`src/rtl/dram_arbiter_pkg.sv`:
```
// Shared types and constants for the data-RAM arbiter.
package dram_arbiter_pkg;

  localparam int unsigned HWAIT_W = 4;

  // Owner of the read data returning from the RAM in the following cycle.
  typedef enum logic [1:0] {
    RD_NONE = 2'd0,
    RD_CORE = 2'd1,
    RD_HOST = 2'd2
  } rd_owner_t;

  // One-hot grant: at most one bit set in any cycle.
  typedef struct packed {
    logic w;
    logic r;
    logic h;
  } grant_t;

endpackage

```
`src/rtl/dram_grant.sv`:
```
// Combinational grant encoder: fixed W > R > H priority, host promoted when
// its starvation bound is reached, host lock excludes both core requesters.
module dram_grant
  import dram_arbiter_pkg::*;
(
  input  logic   w_req,
  input  logic   r_req,
  input  logic   h_req,
  input  logic   h_lock,
  input  logic   host_due,
  output grant_t gnt
);

  // Select at most one winner from the current requests.
  always_comb begin
    gnt = '0;
    if (h_lock) begin
      gnt.h = h_req;
    end else if (host_due && h_req) begin
      gnt.h = 1'b1;
    end else if (w_req) begin
      gnt.w = 1'b1;
    end else if (r_req) begin
      gnt.r = 1'b1;
    end else if (h_req) begin
      gnt.h = 1'b1;
    end
  end

endmodule

```
`src/rtl/dram_arbiter.sv`:
```
// Arbitrates one single-port data RAM between the write-back stage, the
// data-fetch stage and a host/debug port, one access per cycle.
module dram_arbiter
  import dram_arbiter_pkg::*;
#(
  parameter int unsigned A_WIDTH   = 12,
  parameter int unsigned D_WIDTH   = 8,
  parameter int unsigned HOST_WAIT = 4
) (
  input  logic               clk,
  input  logic               reset,
  input  logic               w_req,
  input  logic [A_WIDTH-1:0] w_a,
  input  logic [D_WIDTH-1:0] w_d,
  output logic               w_ack,
  input  logic               r_req,
  input  logic [A_WIDTH-1:0] r_a,
  output logic               r_ack,
  output logic               r_drdy,
  output logic [D_WIDTH-1:0] r_q,
  input  logic               h_req,
  input  logic               h_we,
  input  logic [A_WIDTH-1:0] h_a,
  input  logic [D_WIDTH-1:0] h_d,
  input  logic               h_lock,
  output logic               h_ack,
  output logic               h_drdy,
  output logic [D_WIDTH-1:0] h_q,
  output logic               mce,
  output logic               mwe,
  output logic [A_WIDTH-1:0] ma,
  output logic [D_WIDTH-1:0] md,
  input  logic [D_WIDTH-1:0] mq
);

  localparam logic [HWAIT_W-1:0] HOST_WAIT_L = HWAIT_W'(HOST_WAIT);

  grant_t               gnt;
  logic [HWAIT_W-1:0]   hwait;
  rd_owner_t            rd_owner;
  logic [D_WIDTH-1:0]   r_q_hold;
  logic [D_WIDTH-1:0]   h_q_hold;
  logic                 core_ret;
  logic                 host_ret;

  // Requests are masked while reset is high so no grant, ack or RAM access
  // can leak out during the reset cycle itself.
  dram_grant u_grant (
    .w_req    (w_req & ~reset),
    .r_req    (r_req & ~reset),
    .h_req    (h_req & ~reset),
    .h_lock   (h_lock),
    .host_due (hwait == HOST_WAIT_L),
    .gnt      (gnt)
  );

  assign w_ack = gnt.w;
  assign r_ack = gnt.r;
  assign h_ack = gnt.h;

  // Route the winner's operands onto the RAM port.
  always_comb begin
    mce = 1'b0;
    mwe = 1'b0;
    ma  = '0;
    md  = '0;
    if (gnt.w) begin
      mce = 1'b1;
      mwe = 1'b1;
      ma  = w_a;
      md  = w_d;
    end else if (gnt.r) begin
      mce = 1'b1;
      ma  = r_a;
    end else if (gnt.h) begin
      mce = 1'b1;
      mwe = h_we;
      ma  = h_a;
      md  = h_d;
    end
  end

  // Read data appears on mq one cycle after the grant; the owner register
  // steers it to the right port, and the hold register keeps the last value
  // so q is registered state outside the return cycle.
  assign core_ret = (rd_owner == RD_CORE) && !reset;
  assign host_ret = (rd_owner == RD_HOST) && !reset;
  assign r_drdy   = core_ret;
  assign h_drdy   = host_ret;

  // Return-path mux: live RAM data in the return cycle, held value otherwise.
  always_comb begin
    r_q = r_q_hold;
    h_q = h_q_hold;
    if (reset) begin
      r_q = '0;
      h_q = '0;
    end else begin
      if (core_ret) r_q = mq;
      if (host_ret) h_q = mq;
    end
  end

  // Starvation counter, read-owner tracking and read-data hold registers.
  always_ff @(posedge clk) begin
    if (reset) begin
      hwait    <= '0;
      rd_owner <= RD_NONE;
      r_q_hold <= '0;
      h_q_hold <= '0;
    end else begin
      if (!h_req || gnt.h) begin
        hwait <= '0;
      end else if (hwait != HOST_WAIT_L) begin
        hwait <= hwait + 1'b1;
      end

      if (gnt.r) begin
        rd_owner <= RD_CORE;
      end else if (gnt.h && !h_we) begin
        rd_owner <= RD_HOST;
      end else begin
        rd_owner <= RD_NONE;
      end

      if (rd_owner == RD_CORE) r_q_hold <= mq;
      if (rd_owner == RD_HOST) h_q_hold <= mq;
    end
  end

endmodule

```
`config.mk`:
```
export PLATFORM = ihp-sg13g2
export DESIGN_NAME = dram_arbiter
export DESIGN_NICKNAME = d
export VERILOG_FILES = /design/src/rtl/dram_arbiter_pkg.sv /design/src/rtl/dram_grant.sv /design/src/rtl/dram_arbiter.sv
export SDC_FILE = /design/constraint.sdc
export NUM_CORES = 1
export LEC_CHECK = 0
export CORE_MARGIN = 25
export CORE_UTILIZATION = 50
export CTS_CLUSTER_DIAMETER = 50
export DETAILED_ROUTE_END_ITERATION = 7
export DONT_BUFFER_PORTS = 1
export PLACE_DENSITY = 0.71
export SYNTH_ARGS = -nofsm -noshare
export SYNTH_HDL_FRONTEND = slang
export SYNTH_SLANG_ARGS = --single-unit
```
`constraint.sdc`:
```
create_clock -name clk -period 3 [get_ports clk]
set_input_delay 0.6 -clock clk [delete_from_list [all_inputs] [get_ports clk]]
set_output_delay 0.6 -clock clk [all_outputs]
set_load 0.02 [all_outputs]
```
==> results_dict.tcl, run 1 <==
set metrics [dict create \
    status "complete, no violations" \
    p_comb_share_pct 9.8 \
    fin_crit_sh_pct 77.4 \
    drv_fanout 0 \
    whs_ns 0.298 \
    maxCapViolCount 0 \
    drive_gt1_share_pct 3.85 \
    muxShareOfSynthArea_pct 0 \
    synth_seq_cells 22 \
    die_height_microns 124 \
    setup_tns_ns 0 \
    nFillCells 321 \
    drtPass1Iterations 4 \
    cp-end-kind "primary output" \
    place.gp.congestion 0.621 \
    worst_ir_drop_vdd_mv 0.981 \
    via_per_inst 6.14 \
    synthMostInstantiatedCell "nand3_1" \
    synth_top_cell_area_share_pct 39.1 \
    antennaDiodeCount 0 \
    track_usage_pct 6.51 \
    yosys_warnings 1 \
    synthFlopType "dfrbpq_1" \
    num_rows 19 \
    r2r_start "hwait[1]$_SDFFE_PP0P_" \
    grt_pass1_wl_microns 10700 \
    yosysTopAreaCell "dfrbpq_1" \
    critical_path_required_ns 2.40 \
    detail-route-antenna-nets 0 \
    netlist_area_sq_um 2760 \
    tightest_slew_ns 0.324 \
    numCtsBuffers 5 \
    setup_viol_count_final 0 \
    wl_per_cell_microns 32.3 \
    rrSetupSlack_ns 1.83 \
    switching_share_pct 17.9 \
    synth_common_cells "nand3_1 (46), nand2_1 (34), a21oi_1 (32)" \
    critPathKind "input port to primary output" \
    synth.distinct_cells 26 \
    clockPowerShare_pct 21.5 \
    p_per_area_nw_per_um2 199 \
    fp.coreArea_sq_um 5270 \
    ys_seq_area_share_pct 39.1 \
    synthCells 208 \
    grt_overflow 0 \
    finalWirelength_microns 7550 \
    hold_class "flop to flop" \
    cts-root-buf "buf_4" \
    clock_latency_ns 0.19 \
    initial_utilization_pct 52.3 \
    p_leak_nw 151 \
    ios 110 \
    nets 301 \
    hold_viol 0 \
    synth_compound_area_share_pct 14.7 \
    cp-startpoint "r_req" \
    syn_to_final_growth_pct 6.84 \
    yosys.area_share.simple_pct 36.9 \
    ctsHoldBuffers 0 \
    drc 0 \
    die_w_microns 124 \
    ctsResizeCount 0 \
    period_needed_ns 2.32 \
    die_area_sq_um 15400 \
    clock_sinks 22 \
    dpl.hpwl_microns 6560 \
    maxSlewHeadroom_pct 87.1 \
    min_from "h_q_hold[1]$_SDFFE_PP0P_" \
    arrival_ns 1.72 \
    grt_pass1_vias 1374 \
    clockBufferDepth 2 \
    htree_num_levels 2 \
    cts_tree "built" \
    setup_ws_ns 0.679 \
    cp_max_fo 8 \
    grt_start_max_net_pins 38 \
    grt_setup_unrepaired "false" \
    synthTopCellsByArea "dfrbpq_1 (39%), nand3_1 (15%), a21oi_1 (11%), nand2_1 (8.9%), nand3b_1 (5.5%)" \
    antenna_found_initial 0 \
    syn_area_per_cell_sq_um 13.3 \
    drt_iter0_markers 67 \
    cts.reportedPaths.clkPinSlew_ns 0.04 \
    worstSetupStartpointType "input port" \
    post-cts-setup-buffers 0 \
    post-place-ws_ns 0.692 \
    synth_comb_area_leader "simple AND/OR/NAND/NOR gates" \
    power_frac_seq_pct 68.7 \
    switchingPower_mw 0.105 \
    synth-xor-area-share_pct 1.58 \
    max_freq_mhz 431 \
    skew_ns 0.00101 \
    vias 1436 \
    port_buffers 0 \
    report.final.slew_viol_count 0 \
    p_int_mw 0.482 \
    nWellTaps 0 \
]
final cells by class:
class / count / area (sq um) / share of cell area, %
clock buffer: 5 / 72.6 / 2.46
clock inverter: 2 / 10.9 / 0.369
inverter: 11 / 72.6 / 2.46
multi-input combinational: 160 / 1470 / 49.8
sequential: 22 / 1080 / 36.6
tie: 22 / 160 / 5.42
timing repair buffer: 12 / 87.1 / 2.95
routing by layer:
metal / wire [microns] / global-route usage (%)
Metal5: 0 / 0
Metal4: 203 / 0
Metal3: 2900 / 8.99
Metal2: 4450 / 18.1
logic make-up after synthesis:
logic type	count (synthesis)
DFF	22
AOI/OAI and AO/OA	43
other	1
xor gates and xnor gates	3
buffers and inverters	25
and+or+nand+nor	114
power groups by stage:
stage / Combinational [mW] / Sequential [mW] / Clock, mW
floorplan: 0.0529 / 0.408 / 0
global placement: 0.0556 / 0.408 / 0
detailed placement: 0.0571 / 0.408 / 0
CTS: 0.0572 / 0.403 / 0.129
global route: 0.0625 / 0.403 / 0.144
finish: 0.0573 / 0.403 / 0.126
sequential cells by signal, summed over array words and instances, names as in the netlist:
name,count
h_q_hold,8
r_q_hold,8
hwait,4
rd_owner,2
final timing paths:
path | endpoint | depth (start not counted)
setup / recovery | md[6] | 6
hold / removal | h_q_hold[1]$_SDFFE_PP0P_ | 2
setup reg to reg | rd_owner[1]$_SDFF_PP0_ | 5
hold reg to reg | h_q_hold[1]$_SDFFE_PP0P_ | 2
worst max-delay path, stage by stage:
cell and delay [ns]:
inv_1 0.05, a221oi_1 0.29, buf_1 0.20, nand2b_1 0.17, buf_1 0.19, o21ai_1 0.21
stage by stage:
stage	power, mW	instance area (sq um)	std cells	utilization (%)
floorplan	0.461	2910	229	-
global placement	0.464	2860	227	54.3
detailed placement	0.465	2860	227	54.3
CTS	0.590	2950	234	55.9
global route	0.610	2950	234	55.9
finish	0.587	2950	234	55.9
cell usage in the layout (no fill, tap or decap), types with 2 or more instances in the layout:
cell and count:
o21ai_1 8, a21oi_1 32, nand2_1 34, buf_4 5
inv_1 12, dfrbpq_1 22, buf_1 12, tiehi 22
nand3_1 46, a221oi_1 2, nor2b_2 2, nand2b_1 3
and2_1 3, nor2b_1 2, xor2_1 2, nand3b_1 12
nor2_1 8
No activity file was read; power rests on OpenSTA's default activity.
==> run 2: changes to the inputs <==
ABC_AREA = 1   (was unset)
PLACE_DENSITY = 0.73   (was 0.71)
clock period = 1.9 ns   (was 3 ns; I/O delays follow)
==> run 2 against run 1 <==
- cell count is 3.4% higher
- worst setup slack worse by 0.36 ns
- global-route usage is 0.39 points lower
- synthesized cell count is 0.96% lower
- die area is 1.3% lower
- wire length is 9.9% lower
- register-to-register slack worse by 0.92 ns
- via count is 2.9% lower
- design area hardly changed
- sequential power is 60% higher
- clock power is 54% higher
==> results_dict.tcl, run 2 <==
set metrics [dict create \
    dpl.hpwl_microns 6020 \
    nFillCells 311 \
    die_area_sq_um 15200 \
    num_rows 19 \
    synth-xor-area-share_pct 0.538 \
    hold_class "input port to flop" \
    grt_start_max_net_pins 9 \
    muxShareOfSynthArea_pct 0 \
    antenna_found_initial 0 \
    fp.coreArea_sq_um 5240 \
    grt_setup_unrepaired "false" \
    p_per_area_nw_per_um2 321 \
    synth.distinct_cells 20 \
    drt_iter0_markers 64 \
    p_leak_nw 150 \
    ios 110 \
    cts-root-buf "buf_4" \
    p_total_mw 0.947 \
    numCtsBuffers 5 \
    finalWirelength_microns 6800 \
    port_buffers 0 \
    yosys_warnings 1 \
    die_height_microns 123 \
    maxSlewHeadroom_pct 85.5 \
    wl_per_cell_microns 28.1 \
    die_w_microns 123 \
    netlist_area_sq_um 2700 \
    mostFrequentLayoutCell "nand3_1" \
    final_cell_mix "nand3_1 (51), a21oi_1 (33), dfrbpq_1 (22), tiehi (22), nand2_1 (21)" \
    vias 1395 \
    yosysTopAreaCell "dfrbpq_1" \
    nets 309 \
    post-cts-setup-buffers 0 \
    cp_max_fo 8 \
    drc 0 \
    drv_fanout 0 \
    ctsResizeCount 0 \
    critical_path_required_ns 1.52 \
    utilization_pct 56.3 \
    drive_gt1_share_pct 12.0 \
    yosys.area_share.simple_pct 32.8 \
    max_freq_mhz 631 \
    arrival_ns 1.20 \
    setup_tns_ns 0 \
    place.gp.congestion 0.618 \
    maxCapViolCount 0 \
    synth_comb_area_leader "simple AND/OR/NAND/NOR gates" \
    synth_top_cell_area_share_pct 39.9 \
    top_regs "h_q_hold (8), r_q_hold (8), hwait (4)" \
    synthFlopType "dfrbpq_1" \
    synthCells 206 \
    synth_compound_area_share_pct 16.8 \
    grt_overflow 0 \
    via_per_inst 5.76 \
    syn_area_per_cell_sq_um 13.1 \
    worstSetupStartpointType "flop" \
    track_usage_pct 6.12 \
    worst_ir_drop_vdd_mv 2.95 \
    clock_latency_ns 0.18 \
    cts_tree "built" \
    hold_viol 0 \
    period_needed_ns 1.58 \
    tightest_slew_ns 0.363 \
    cp-end-kind "primary output" \
    critPathKind "flop to primary output" \
    skew_ns 0.00254 \
    htree_num_levels 2 \
    antennaDiodeCount 0 \
    synthMostInstantiatedCell "nand3_1" \
    ff_latch_area_sq_um 1080 \
    clock_sinks 22 \
    grt_pass1_vias 1455 \
    drtPass1Iterations 4 \
    syn_to_final_growth_pct 9.27 \
    synth_common_cells "nand3_1 (51), a21oi_1 (33), dfrbpq_1 (22)" \
    synthTopCellsByArea "dfrbpq_1 (40%), nand3_1 (17%), a21oi_1 (11%), o21ai_1 (5.7%), nand2_1 (5.6%)" \
    initial_utilization_pct 51.5 \
    synth_seq_cells 22 \
    grt_pass1_wl_microns 10200 \
    report.final.slew_viol_count 0 \
    status "complete, no violations" \
    fin_crit_sh_pct 83.4 \
    detail-route-antenna-nets 0 \
    setup_viol_count_final 0 \
    ys_seq_area_share_pct 39.9 \
    ctsHoldBuffers 0 \
    nWellTaps 0 \
    cts.reportedPaths.clkPinSlew_ns 0.04 \
    multi_input_area_sq_um 1350 \
    clockBufferDepth 2 \
]
[run 2: cell types whose count changed in the layout (fill, tap and decap cells not counted), moves of 4 or more]
| cell | previous run | this run |
|---|---|---|
| o21ai_1 | 8 | 17 |
| buf_1 | 12 | 18 |
| nand3_1 | 46 | 51 |
| inv_2 | 0 | 4 |
| nand2_1 | 34 | 21 |
| inv_1 | 12 | 18 |
| nor2_2 | 0 | 5 |
| nand3b_1 | 12 | 0 |
| nand2_2 | 0 | 11 |
[run 2: power breakdown]
group | internal (mW) | switching (mW)
registers | 0.643 | 0.00287
logic | 0.0239 | 0.0829
clock network | 0.100 | 0.0940
total | 0.767 | 0.180
[run 2: logic make-up after synthesis]
kind of cell	Yosys count
xor+xnor	1
other cells	1
compound gates	50
buf+inv	33
simple gates	99
flops	22
[run 2: cell type report]
class	count	area share [%]
tie	22	5.41
inverter	21	4.31
multi-input combinational	150	45.9
clock inverter	2	0.369
clock buffer	5	2.46
sequential	22	36.5
timing repair buffer	20	5.04
[run 2: per-layer routing]
| metal | vias to the layer above | global-route usage, % | wire [microns] |
|---|---|---|---|
| Metal3 | 6 | 10.4 | 3370 |
| Metal2 | 624 | 14.5 | 3420 |
| Metal1 | 765 | - | - |
| Metal4 | 0 | 0 | 12 |
| Metal5 | - | 0 | 0 |
[run 2: path summary, 6_finish.rpt]
kind	cells past startpoint	slack (ns)	endpoint	start
worst max register to register	6	0.91	r_q_hold[2]$_SDFFE_PP0P_	rd_owner[0]$_SDFF_PP0_
worst max-delay path	9	0.32	md[7]	hwait[2]$_SDFFE_PP0P_
worst min-delay path	1	0.25	rd_owner[1]$_SDFF_PP0_	h_we
worst min register to register	1	0.29	hwait[0]$_SDFFE_PP0P_	hwait[0]$_SDFFE_PP0P_
[run 2: critical path, stage by stage (launching register included)]
cell      delay, ns
dfrbpq_1       0.19
inv_1          0.05
nor2_2         0.06
nand2_1        0.08
nand2_2        0.10
nand2_2        0.10
inv_2          0.04
buf_1          0.20
nand2_1        0.09
nand2_1        0.12
[run 2: metrics by stage]
stage,cell area [sq um],std cells,worst slack (ns),hold slack [ns]
6_report,2950,242,0.315,0.246
5_1_grt,2950,242,0.151,0.232
2_1_floorplan,2850,227,0.529,0.258
3_3_place_gp,2870,235,0.330,0.274
3_5_place_dp,2870,235,0.325,0.285
4_1_cts,2950,242,0.296,0.241
==> run 3: changes to the inputs <==
ABC_AREA = 0   (was 1)
clock period = 1.4 ns   (was 1.9 ns; I/O delays follow)
==> run 3 against run 2 <==
- clock-buffer cell count did not move
- first-iteration DRC count rose by 48%
- die area rose by 1.3%
- wire length rose by 17%
- utilization rose by 9.8 points
- via count rose by 12%
- design area rose by 18%
- non-clock buffer count rose by 35
- the flow now finishes with violations (setup timing)
- clock skew fell by 0.00092 ns
- power rose by 39%
- combinational power rose by 64%
==> results_dict.tcl, run 3 (synthesis gave the netlist of run 1 again) <==
set metrics [dict create \
    status "complete, but fails checks" \
    violations "setup timing" \
    grt_start_max_net_pins 38 \
    initial_utilization_pct 52.3 \
    maxSlewHeadroom_pct 89.8 \
    htree_num_levels 2 \
    place.gp.congestion 0.595 \
    tightest_slew_ns 0.255 \
    crit_buf_inv 4 \
    multi_input_area_sq_um 1480 \
    ff_latch_area_sq_um 1080 \
    mostFrequentLayoutCell "nand3_1" \
    finalWirelength_microns 7940 \
    maxCapViolCount 0 \
    cp_max_fo 8 \
    critical_path_required_ns 1.12 \
    skew_ns 0.00162 \
    crit_path_max_incr_delay_ns 0.19 \
    drive_gt1_share_pct 18.1 \
    worst_ir_drop_vdd_mv 2.33 \
    p_leak_nw 127 \
    wl_per_cell_microns 28.7 \
    detail-route-antenna-nets 0 \
    final_cell_mix "nand3_1 (46), nand2_1 (34), a21oi_1 (32)" \
    p_per_area_nw_per_um2 376 \
    drv_fanout 0 \
    drc 0 \
    cts.reportedPaths.clkPinSlew_ns 0.04 \
    ios 110 \
    fin_crit_sh_pct 101 \
    hold_class "input port to flop" \
    grt_setup_unrepaired "true" \
    instances_no_fill 277 \
    max_freq_mhz 710 \
    worstSetupStartpointType "flop" \
    cts-root-buf "buf_4" \
    grt_pass1_wl_microns 11200 \
    clock_sinks 22 \
    p_total_mw 1.31 \
    port_buffers 0 \
    numCtsBuffers 5 \
    clockBufferDepth 2 \
    ctsHoldBuffers 0 \
    top_regs "h_q_hold (8), r_q_hold (8), hwait (4)" \
    antennaDiodeCount 0 \
    critPathKind "flop to primary output" \
    dp_cells 262 \
    setup_ws_ns -0.00897 \
    grt_pass1_vias 1507 \
    fp.coreArea_sq_um 5270 \
    drt_iter0_markers 95 \
    cp-end-kind "primary output" \
    clock_latency_ns 0.19 \
    die_area_sq_um 15400 \
    nWellTaps 0 \
    drtPass1Iterations 4 \
    dpl.hpwl_microns 6760 \
    arrival_ns 1.13 \
    cts_tree "built" \
    track_usage_pct 6.76 \
    via_per_inst 5.63 \
    report.final.slew_viol_count 0 \
    die_w_microns 124 \
    num_rows 19 \
    crit_path_frequent_cell "nand3_1" \
    cpLargestDelayFamily "buffers and inverters" \
    grt_overflow 0 \
    cp_cell_sequence "nor2b_2, buf_2, nand3_1, buf_4, buf_1, nand3_1, nand3_1, buf_2" \
    antenna_found_initial 0 \
    die_height_microns 124 \
    hold_viol 0 \
    setup_viol_count_final 2 \
    nets 344 \
    nFillCells 292 \
    period_needed_ns 1.41 \
    syn_to_final_growth_pct 26.3 \
    vias 1560 \
    cp_slowest_cell "dfrbpq_2" \
]
[run 3: changes by cell type in the layout (fill, tap and decap cells not counted), moves of 4 or more]
cell	before	now
buf_2	2	16
buf_4	5	18
nand2_1	21	34
nand3b_1	0	12
nand2_2	11	0
o21ai_1	17	8
inv_1	18	12
buf_8	0	5
nand3_1	51	46
inv_2	4	0
nor2_2	5	1
[run 3: path summary, 6_finish.rpt]
kind                            cells after the start                  endpoint                startpoint  slack, ns
worst max-delay path                                8                     ma[9]     hwait[2]$_SDFFE_PP0P_     -0.009
worst max register to register                      5    rd_owner[1]$_SDFF_PP0_     hwait[2]$_SDFFE_PP0P_       0.56
worst min-delay path                                1    rd_owner[1]$_SDFF_PP0_                      h_we       0.15
worst min register to register                      2  r_q_hold[1]$_SDFFE_PP0P_  r_q_hold[1]$_SDFFE_PP0P_       0.30
[run 3: final cells by class]
| cell class | instances | share of cell area (%) |
|---|---|---|
| clock buffers | 5 | 2.08 |
| clock inverters | 2 | 0.312 |
| inverters | 11 | 2.08 |
| multi-input cells | 160 | 42.5 |
| flip-flops and latches | 22 | 31.1 |
| tie cells | 22 | 4.58 |
| repair buffers | 55 | 17.3 |
[run 3: what timing repair did]
item | 4_1_cts | 5_1_grt
gates resized for setup | 6 | 11
setup endpoints to repair | 22 | 31
cloned | 0 | 0
pin swaps | 4 | 12
setup buffers | 7 | 1
[run 3: power by group]
| group | total, mW | internal, mW | switching [mW] |
|---|---|---|---|
| registers | 0.864 | 0.862 | 0.00229 |
| clock network | 0.272 | 0.136 | 0.136 |
| logic | 0.176 | 0.0772 | 0.0986 |
[run 3: per-layer routing]
| metal | GRT usage [%] | routed length [microns] |
|---|---|---|
| Metal5 | 0 | 0 |
| Metal2 | 16.6 | 4090 |
| Metal3 | 11.1 | 3730 |
| Metal4 | 0 | 113 |
[run 3: metrics by stage]
| step | instance area [sq um] | util (%) | setup TNS, ns | hold WS, ns | setup slack [ns] |
|---|---|---|---|---|---|
| after floorplan | 2910 | - | 0 | 0.277 | 0.164 |
| after global placement | 3250 | 61.6 | 0 | 0.284 | 0.0634 |
| after detailed placement | 3250 | 61.6 | 0 | 0.289 | 0.0584 |
| after CTS | 3430 | 65.1 | -0.0286 | 0.140 | -0.0276 |
| after global routing | 3490 | 66.1 | -1.73 | 0.128 | -0.131 |
| final | 3490 | 66.1 | -0.00973 | 0.145 | -0.00897 |
